$ cat src/rtl/calc_entry_unit.sv
`timescale 1ns / 1ps
`default_nettype none
// ============================================================================
// Module      : calc_entry_unit
// Description : Operand-entry front end of the 8-bit add/subtract calculator.
//               Synchronizes and debounces ENTER, steps A -> B/OP -> compute
//               -> show, and presents a registered two's-complement RESULT.
// Revision    : 1.0 - initial release
// ============================================================================
module calc_entry_unit #(
    parameter int DB_CYCLES = 250000
) (
    input  logic       CLK,
    input  logic       RESET,
    input  logic [7:0] SW,
    input  logic       OP,
    input  logic       ENTER,
    output logic [7:0] RESULT,
    output logic       OVF,
    output logic       VALID,
    output logic [1:0] STATE
);

    localparam int                 c_CNT_W   = (DB_CYCLES > 2) ? $clog2(DB_CYCLES) : 1;
    localparam logic [c_CNT_W-1:0] c_CNT_MAX = c_CNT_W'(DB_CYCLES - 1);
    localparam logic [c_CNT_W-1:0] c_CNT_ONE = c_CNT_W'(1);

    typedef enum logic [1:0] {
        S_A    = 2'd0,
        S_B    = 2'd1,
        S_CALC = 2'd2,
        S_SHOW = 2'd3
    } state_t;

    // ENTER conditioning
    logic               r_sync1;
    logic               r_sync2;
    logic               r_stable;
    logic [c_CNT_W-1:0] r_db_cnt;
    logic               r_press;

    // Datapath / FSM state
    state_t     r_state;
    logic [7:0] r_a;
    logic [7:0] r_b;
    logic       r_op;
    logic [7:0] r_result;
    logic       r_ovf;
    logic       r_valid;

    state_t     w_state_nxt;
    logic [7:0] w_a_nxt;
    logic [7:0] w_b_nxt;
    logic       w_op_nxt;
    logic [7:0] w_result_nxt;
    logic       w_ovf_nxt;
    logic       w_valid_nxt;

    logic [7:0] w_sum;
    logic [7:0] w_diff;
    logic [7:0] w_calc;
    logic       w_calc_ovf;

    // Synchronize ENTER, accept a level only after DB_CYCLES stable cycles, and
    // pulse press in the cycle right after the accepted level goes high.
    always_ff @(posedge CLK) begin
        if (RESET) begin
            r_sync1  <= 1'b0;
            r_sync2  <= 1'b0;
            r_stable <= 1'b0;
            r_db_cnt <= '0;
            r_press  <= 1'b0;
        end else begin
            r_sync1 <= ENTER;
            r_sync2 <= r_sync1;
            r_press <= 1'b0;
            if (r_sync2 != r_stable) begin
                if (r_db_cnt == c_CNT_MAX) begin
                    r_stable <= r_sync2;
                    r_db_cnt <= '0;
                    r_press  <= r_sync2;
                end else begin
                    r_db_cnt <= r_db_cnt + c_CNT_ONE;
                end
            end else begin
                r_db_cnt <= '0;
            end
        end
    end

    // 8-bit wrap-around arithmetic and signed overflow for the latched operands
    always_comb begin
        w_sum  = r_a + r_b;
        w_diff = r_a - r_b;
        w_calc = r_op ? w_diff : w_sum;
        if (r_op) begin
            w_calc_ovf = (r_a[7] != r_b[7]) && (w_calc[7] != r_a[7]);
        end else begin
            w_calc_ovf = (r_a[7] == r_b[7]) && (w_calc[7] != r_a[7]);
        end
    end

    // FSM state and datapath registers
    always_ff @(posedge CLK) begin
        if (RESET) begin
            r_state  <= S_A;
            r_a      <= 8'h00;
            r_b      <= 8'h00;
            r_op     <= 1'b0;
            r_result <= 8'h00;
            r_ovf    <= 1'b0;
            r_valid  <= 1'b0;
        end else begin
            r_state  <= w_state_nxt;
            r_a      <= w_a_nxt;
            r_b      <= w_b_nxt;
            r_op     <= w_op_nxt;
            r_result <= w_result_nxt;
            r_ovf    <= w_ovf_nxt;
            r_valid  <= w_valid_nxt;
        end
    end

    // Next-state and next-output decode; everything holds unless a state says otherwise
    always_comb begin
        w_state_nxt  = r_state;
        w_a_nxt      = r_a;
        w_b_nxt      = r_b;
        w_op_nxt     = r_op;
        w_result_nxt = r_result;
        w_ovf_nxt    = r_ovf;
        w_valid_nxt  = r_valid;
        case (r_state)
            S_A: begin
                w_result_nxt = SW;
                if (r_press) begin
                    w_a_nxt     = SW;
                    w_state_nxt = S_B;
                end
            end
            S_B: begin
                w_result_nxt = SW;
                if (r_press) begin
                    w_b_nxt     = SW;
                    w_op_nxt    = OP;
                    w_state_nxt = S_CALC;
                end
            end
            S_CALC: begin
                // A press landing here is intentionally dropped.
                w_result_nxt = w_calc;
                w_ovf_nxt    = w_calc_ovf;
                w_valid_nxt  = 1'b1;
                w_state_nxt  = S_SHOW;
            end
            S_SHOW: begin
                if (r_press) begin
                    w_ovf_nxt   = 1'b0;
                    w_valid_nxt = 1'b0;
                    w_state_nxt = S_A;
                end
            end
            default: begin
                w_state_nxt = S_A;
            end
        endcase
    end

    assign RESULT = r_result;
    assign OVF    = r_ovf;
    assign VALID  = r_valid;
    assign STATE  = r_state;

endmodule
`default_nettype wire

$ cat config.mk
export PLATFORM = ihp-sg13g2
export DESIGN_NAME = calc_entry_unit
export DESIGN_NICKNAME = d
export VERILOG_FILES = /design/src/rtl/calc_entry_unit.sv
export SDC_FILE = /design/constraint.sdc
export NUM_CORES = 1
export LEC_CHECK = 0
export BUFFER_PORTS_ARGS = -buffer_cell sg13g2_buf_4
export CAP_MARGIN = 20
export CORE_ASPECT_RATIO = 1.75
export CORE_UTILIZATION = 60
export DETAILED_ROUTE_END_ITERATION = 10
export GPL_TIMING_DRIVEN = 0
export PLACE_DENSITY = 0.87
export SYNTH_ARGS = -nofsm -noshare
export SYNTH_HDL_FRONTEND = slang
export SYNTH_SLANG_ARGS = --single-unit
$ cat constraint.sdc
create_clock -name CLK -period 1.6 [get_ports CLK]
set_input_delay 0.08 -clock CLK [delete_from_list [all_inputs] [get_ports CLK]]
set_output_delay 0.08 -clock CLK [all_outputs]
set_load 0.005 [all_outputs]
Word level (Yosys, flattened, before mapping)
Cells that the tools add are included.
W data, S select, Z words.
Storage, ports and cells
  memories: 0
  bits in latches: 0
  output and inout port bits: 12
  word-level logic and storage cells: 51
  bits in writable memories: 0
  bits in read-only memories: 0
  flip-flop bits (word level): 51
  input port bits: 12
Operators by class
  $lt $le $gt $ge: 0
  multiply operators: 0
  bitwise gates (word level): 2
  multiplexer cells: 10
  divide/modulo/power cells: 0
  reduce and logical (&&, ||, !) cells: 13
  shifts and indexed selects: 0
  equal/unequal tests: 11
  $add $sub $neg: 3
Operator list (number)
  $add A18 B1 Y18 const B: 1
  $eq A18 B18 Y1 const B: 1
  $pmux W8 S2: 1
  $add A8 B8 Y8: 1
  $mux W8: 1
  $pmux W2 S4: 1
  $reduce_and A2 Y1: 4
  $sub A8 B8 Y8: 1
  $mux W2: 3
  $ne A2 B2 Y1 const B: 3
  $reduce_or A3 Y1: 2
  $eq A2 B2 Y1 const B: 2
  $pmux W1 S2: 2
  $reduce_bool A2 Y1: 2
  $ne A1 B1 Y1: 3
  $reduce_and A3 Y1: 1
  $eq A2 B1 Y1 const B: 1
  $logic_and A1 B1 Y1: 2
  $logic_not A2 Y1: 1
  $mux W1: 2
  $not A1 Y1: 2
  $reduce_or A2 Y1: 1
  $eq A1 B1 Y1: 1

Longest topological paths before layout
Gate-level depths: netlist of run 1.
  depth in word-level cells: 6
  mapped depth: 9
  gate-level depth less buffers: 8

Least setup slack after synthesis of run 1
Ideal clock, no wire load.
  path kind: register -> register
  start: register r_b[1]
  end: register r_result[7] (netlist: RESULT[7])
  library setup time: 0.127 ns
  data required time: 1.473 ns
  slack: 0.182 ns
  cell stages (with the launch flop): 10
  data arrival time: 1.291 ns
  period minus slack after synthesis: 1.418 ns
  path buffers: 1
  cell sequence: dfrbpq_1 buf_8 or3_1 a221oi_1 and2_1 nor4_2 o21ai_1 nand4_1 nor4_1 nor4_1
On the way
  longest elaborated chain between the ends: 3
  elaborated cells on any way between the ends: 4
  classes of those cells: add/sub (2); mux (2)
RTL lines
  from (decl): line 45  | logic [7:0] r_b;
  from (signal assigned): line 116  | r_b <= w_b_nxt;
  $add A8 B8 Y8 or $sub A8 B8 Y8 (tied branches): line 93, 94
  $mux W8 (*): line 95  | w_calc = r_op ? w_diff : w_sum;
  $pmux W8 S2 (*): line 133  | case (r_state)
  to (signal assigned): line 118  | r_result <= w_result_nxt;
  to (decl): line 47  | logic [7:0] r_result;
Mark *: on every way between the ends. The rest lies on a longest branch, timed or not.
A chain may end at the register's enable or synchronous reset.

Final worst setup path of run 1
  start: register r_b[0]
  end: register r_result[6] (netlist: RESULT[6])
Same word-level chain as after synthesis.

==> metrics.txt, run 1 <==
final wirelength=about 11,000 um; register area share after synthesis=45.52%; drc violations=0; Metal2 Track Usage GR=between 20% and 30%; final RePlAce weighted congestion=between 0.4 and 0.5; CTS Buffer Depth=2; Setup TNS=-0.2394 ns; clock network fraction of design power=roughly 22%; htree depth=3; # setup viols final=4; # Taps=0; GRT overflow=0; Synth Register Bits=between 50 and 60; Critical Path Max Stage Delay=roughly 0.27 ns; global route hottest layer=Metal2; Final Hold Violating Endpoints=0; diode count=0; post-synthesis cell type count=31; CP most frequent cell=a21o_1; Layout Area Growth over Synthesis=24.83%; worst vdd ir=6.236 mV; Sw Share=between 10 and 15%; routed length per instance=between 20 and 25 um; width of the die=roughly 110 um; max-fanout violation count=0; Initial Util=between 60% and 70%; via count=~3k; worst hold slack=0.02524 ns; worst hold path class=in -> reg; Worst Setup End Kind=flip-flop; DRT Pass-1 Iters=5; placed wire-length estimate=between 8000 and 9000 um; max-slew violation count=0; Ports=24; First DRT Iteration DRCs=between 400 and 500; vias in the first global route=around 2.7k; Final min period=around 1.7 ns; grt Metal4 use=roughly 1.2%; max cap viols=0; sequential power share=roughly three quarters; Worst EP required=around 1.7 ns; Leakage=0.1745 uW; worst skew pair latency=around 0.24 ns; internal power=between 1500 and 2000 uW; Worst Skew=between 0.009 and 0.01 ns; global-route wire length before repair=~18,000 um; maximum number of pins on one net before global-route repair=9; Critical-path top delay cell=nor4_2; Setup Crit Path Kind=reg -> reg; chip height=~160 um; All-Layer GR Usage=under 10%; Clock Sinks=between 50 and 60; nature of the critical path startpoint=flip-flop; period utilization=104.8%; combinational fraction of design power=under 10%; FMAX=between 500 and 600 MHz; RSZ-0062 raised after global routing=true; row count=33; final instance area=around 0.0069 mm^2; initial antenna violation count=0; Syn Inst Count=363; outcome=finished, violations left; syn avg cell area=15.12 um^2; die area=approximately 0.017 mm^2; failing checks=setup timing; Reg2Reg Launch Point=r_b[0]; final worst setup slack=-0.07648 ns; Final Net Count=497; DP Area=~0.0063 mm^2; CORE AREA=around 0.0090 mm^2; CTS tree=built; worst path cell trace=buf_8, buf_16, buf_1, nand2b_1, a21o_1, and4_1, nor4_2, a21o_1, buf_2, and3_1, nor3_2, o21ai_1; CP arrival=~1.8 ns; via/cell ratio=slightly above 6; CTS buffer count=9; Inst Count DP=453; Slew HR=88.32%; switching power=between 300 and 400 uW; Ys Warns=1; PortBufs=23; Cell Area, Synth=0.005489 mm^2; CTS root buf=buf_4; Power, Total=around 2300 uW; Pwr Density=roughly 340 mW/mm^2; CTS clk-pin slew, worst paths=about 0.060 ns; worst-margin pin slew=~0.3 ns; Metal3 global-route usage=between 10% and 20%; Max FO, Critical Path=6; Detail Route Antenna Nets=0; Critical Path Start=r_b[0]; Hold Startpoint=SW[7]; fin cells=a little under 500; share of cells above drive strength 1=13.93%
[cell families after synthesis]
| family | count (synthesis) | synth area share, % |
|---|---|---|
| compound gates | 65 | 11.34 |
| xor+xnor | 35 | 9.256 |
| buf+inv | 28 | 4.000 |
| flops | 51 | 45.52 |
| mux | 1 | 0.3306 |
| other cells | 1 | 0.1322 |
| simple gates | 182 | 29.42 |
[cells in the mapped netlist]
cell | instances | area share [%]
nand2b_1 | 7 | 1.2
or3_1 | 1 | 0.23
o21ai_1 | 20 | 3.3
xnor2_1 | 22 | 5.8
a21oi_1 | 37 | 6.1
a21oi_2 | 1 | 0.26
or2_1 | 5 | 0.83
or4_1 | 2 | 0.53
and2_1 | 9 | 1.5
nand3b_1 | 1 | 0.23
buf_2 | 3 | 0.50
nand2_1 | 60 | 7.9
nor2b_1 | 7 | 1.2
buf_8 | 2 | 0.86
nand4_1 | 3 | 0.60
and4_1 | 7 | 1.9
a22oi_1 | 1 | 0.20
a221oi_1 | 2 | 0.53
nand3_1 | 17 | 2.8
tiehi | 1 | 0.13
nor2_1 | 37 | 4.9
xor2_1 | 13 | 3.4
buf_1 | 11 | 1.5
nor4_2 | 4 | 1.6
a21o_1 | 4 | 0.93
dfrbpq_1 | 51 | 46
nor4_1 | 9 | 1.8
inv_1 | 12 | 1.2
mux2_1 | 1 | 0.33
nor3_1 | 10 | 1.7
and3_1 | 3 | 0.69
[flip-flops by register name, summed over array words and instances, names as in the netlist]
| name | cells |
|---|---|
| r_db_cnt | 18 |
| RESULT | 8 |
| r_a | 8 |
| r_b | 8 |
| STATE | 2 |
| OVF | 1 |
| VALID | 1 |
| r_op | 1 |
| r_press | 1 |
| r_stable | 1 |
| r_sync1 | 1 |
| r_sync2 | 1 |
[final timing paths]
| check | end | cells past startpoint | slack (ns) |
|---|---|---|---|
| setup / recovery | RESULT[6] | 12 | -0.08 |
| hold / removal | r_b[7] | 3 | 0.03 |
| setup reg to reg | RESULT[6] | 12 | -0.08 |
| hold reg to reg | r_sync2 | 1 | 0.27 |
[final cells by class]
cell class / count / area, um^2
clock buffer: 9 / 130.6
fill: 392 / 2130
inverter: 12 / 67.13
multi-input combinational: 283 / 2859
tie: 51 / 370.1
sequential: 51 / 2504
timing repair buffer: 63 / 756.6
buffer: 14 / 136.1
clock inverter: 5 / 27.22
[per-stage QoR]
stage	utilization, %	setup slack (ns)
floorplan	-	0.1823
global placement	68.87	-0.05989
detailed placement	70.24	-0.2724
CTS	74.53	0.006461
global route	76.28	-0.1487
finish	76.28	-0.07648
[worst max-delay path: cells and delay by family, from the launching register on]
family	cells	cell delay (ns)
AND/OR/NAND/NOR	5	0.60
AO/OA/AOI/OAI	3	0.41
buffers and inverters	4	0.32
flip-flops	1	0.21
[per-layer routing]
layer   up-vias  wire [um]
Metal3      191       3457
Metal4        9       1244
Metal2     1298       6577
Metal1     1476          -
Metal5        -         48
[repair_timing]
item,in CTS,in global routing
hold buffers,1,0
setup buffers,11,13
resized for setup,24,13
hold endpoints to repair,1,0
pin swaps,20,16
endpoints found under the setup margin,5,5
[layout by cell type, fill, tap and decap left out, types with 13 or more instances in the layout]
master	synthesis	layout
nor2_1	37	33
a21oi_1	37	32
buf_4	0	33
xor2_1	13	13
nand3_1	17	17
dfrbpq_1	51	48
buf_1	11	41
tiehi	1	51
nand2_1	60	59
o21ai_1	20	20
xnor2_1	22	22
inv_1	12	16
[power by group through the flow]
stage	logic [uW]	registers (uW)	clock network, uW
after detailed placement	70.0	1760	0
after global placement	66.5	1760	0
after global routing	83.7	1730	557
final	75.2	1730	505
after floorplan	28.3	1760	0
after CTS	72.3	1730	517
No activity file was read; power rests on OpenSTA's default activity.
==> run 2: changes to the inputs <==
- CORE_UTILIZATION: 60 -> 54
- PLACE_DENSITY: 0.87 -> 0.82
- clock period: 1.6 -> 1.43 ns (I/O delays scaled with it)
==> metrics.txt, run 2 (synthesis results as in run 1) <==
outcome=finished, violations left; failing checks=setup timing; period utilization=116.3% (+11 points); Max FO, Critical Path=6 (unchanged); max cap viols=0 (unchanged); combinational fraction of design power=3.3% (about the same); worst-margin pin slew=0.2630 ns (-0.02993 ns); Largest register FFs=18 (unchanged); maximum number of pins on one net before global-route repair=9 (unchanged); DRT Pass-1 Iters=5 (unchanged); max-fanout violation count=0 (unchanged); Worst Setup End Kind=flip-flop; worst hold slack=0.01181 ns (-0.01343 ns); # Taps=0 (unchanged); nature of the critical path startpoint=flip-flop; worst vdd ir=6.016 mV (-3.5%); die area=0.01872 mm^2 (+8.0%); CTS root buf=buf_4; Layout Area Growth over Synthesis=25.59%; CP Buf/Inv Count=5 (+1); Critical-path top delay cell=dfrbpq_2; CTS tree=built; width of the die=111.2 um (+3.6%); Initial Util=56.31% (-4.8 points); RSZ-0062 raised after global routing=true; share of cells above drive strength 1=15.09% (+1.2 points); clock network fraction of design power=21.6% (-0.2 points); Filler cells=479 (+22%); global route hottest layer=Metal2; CP delay by family, top=simple AND/OR/NAND/NOR gates; Sw Share=14.20% (-0.26 points); Inst Count DP=453 (unchanged); htree depth=3 (unchanged); CP arrival=1.77 ns (about the same); CTS buffer count=9 (unchanged); grt Metal4 use=0.5052% (-0.70 points); worst slack, placed=-0.4813 ns (-0.2089 ns); max-slew violation count=0 (unchanged); All-Layer GR Usage=8.554% (-0.85 points); PortBufs=23 (unchanged); internal power=2217 uW (+12%); Metal3 global-route usage=9.505% (-0.59 points); switching power=367.0 uW (+9.6%); Critical Path Max Stage Delay=0.21 ns (-0.06 ns); drc violations=0 (unchanged); final worst setup slack=-0.2326 ns (-0.1561 ns); final RePlAce weighted congestion=0.4804 (-1.8%); worst path cell trace=buf_8, buf_16, nor2_2, buf_1, a221oi_1, and2_1, nor4_2, buf_2, o21ai_1, nand4_1, buf_2, nor4_2, nor4_2; Setup Crit Path Kind=reg -> reg; Final Net Count=506 (+1.8%); Final Hold Violating Endpoints=0 (unchanged); Worst EP required=1.54 ns (-0.16 ns); CP most frequent cell=nor4_2; First DRT Iteration DRCs=300 (-30%); Slew HR=89.51% (+1.2 points); Detail Route Antenna Nets=0 (unchanged); Final min period=1.663 ns (-0.01392 ns); worst skew pair latency=0.23 ns (about the same); CTS clk-pin slew, worst paths=0.05 ns (about the same); Leakage=0.2121 uW (+22%); GRT overflow=0 (unchanged); Worst Skew=0.006053 ns (-0.003595 ns); via count=2,954 (-0.67%); chip height=168.4 um (+4.2%); Pwr Density=374.9 mW/mm^2 (+11%); via/cell ratio=5.944 (-2.5%); global-route wire length before repair=17,550 um (-2.8%); row count=34 (+3.0%); vias in the first global route=2,658 (-2.7%); Power, Total=2584 uW (+12%); worst hold path class=in -> reg; initial antenna violation count=0 (unchanged); Final Core Density=70.72% (-5.6 points); CORE AREA=0.009747 mm^2 (+8.5%); Metal2 Track Usage GR=26.35% (-1.9 points); Clock Sinks=51 (unchanged); fin cells=497 (+1.8%); final wirelength=11,470 um (+1.3%); placed wire-length estimate=8559 um (+2.3%); Ports=24 (unchanged); most common cell after layout, fill and taps aside=nand2_1; sequential power share=75.1% (+0.2 points); CTS Buffer Depth=2 (unchanged); FMAX=601.5 MHz (+0.84%); Most flops, register=r_db_cnt; most frequent cells in the layout=nand2_1 (58), tiehi (51), dfrbpq_1 (47); # setup viols final=6 (+2); diode count=0 (unchanged); routed length per instance=23.08 um (-0.56%)
-- run 2: changes by cell type in the layout (fill, tap and decap cells not counted), sizes merged --
cell	previous run	this run
buf	85	93
dlygate4sd3	1	2
-- run 2: path summary, 6_finish.rpt --
| check | startpoint | to | slack, ns | depth (start not counted) |
|---|---|---|---|---|
| worst max-delay path | r_b[0] | RESULT[7] | -0.23 | 13 |
| worst min-delay path | OP | r_op | 0.01 | 3 |
| worst max register to register | r_b[0] | RESULT[7] | -0.23 | 13 |
| worst min register to register | r_sync1 | r_sync2 | 0.27 | 1 |
-- run 2: repair_timing --
action	in CTS	in global routing
pin swaps	21	16
gates resized for setup	25	16
hold buffers	1	1
setup buffers	21	15
endpoints found under the hold margin	1	1
endpoints found under the setup margin	8	24
-- run 2: per-stage QoR --
step | cell area [um^2] | setup TNS (ns)
floorplan | 5851 | 0
global placement | 6185 | -0.8394
detailed placement | 6309 | -2.000
CTS | 6770 | -0.4683
global route | 6893 | -2.073
finish | 6893 | -1.027
-- run 2: worst register-to-register path, stage delays in order, from the launching register on --
cell	delay [ns]
dfrbpq_2	0.21
buf_8	0.08
buf_16	0.07
nor2_2	0.03
buf_1	0.07
a221oi_1	0.21
and2_1	0.16
nor4_2	0.04
buf_2	0.10
o21ai_1	0.14
nand4_1	0.14
buf_2	0.12
nor4_2	0.12
nor4_2	0.07
-- run 2: area by class of cell --
class	instances	area (um^2)	share of cell area, %
clock buffers	9	130.6	1.895
plain buffers	14	127.0	1.843
repair buffers	72	812.9	11.79
flip-flops and latches	51	2506	36.35
clock inverters	5	27.22	0.3948
multi-input cells	283	2852	41.38
inverters	12	67.13	0.9739
tie cells	51	370.1	5.370
-- run 2: routing by layer --
metal | vias up | wire (um)
Metal4 | 0 | 945
Metal5 | - | 0
Metal2 | 1328 | 6818
Metal3 | 136 | 3708
Metal1 | 1490 | -
-- run 2: power groups by stage --
| stage | Combinational, uW | Clock [uW] | Sequential (uW) |
|---|---|---|---|
| final | 84.2 | 559 | 1940 |
| after global routing | 93.2 | 624 | 1940 |
| after CTS | 80.2 | 571 | 1940 |
| after detailed placement | 77.6 | 0 | 1970 |
| after global placement | 74.2 | 0 | 1970 |
| after floorplan | 31.7 | 0 | 1970 |
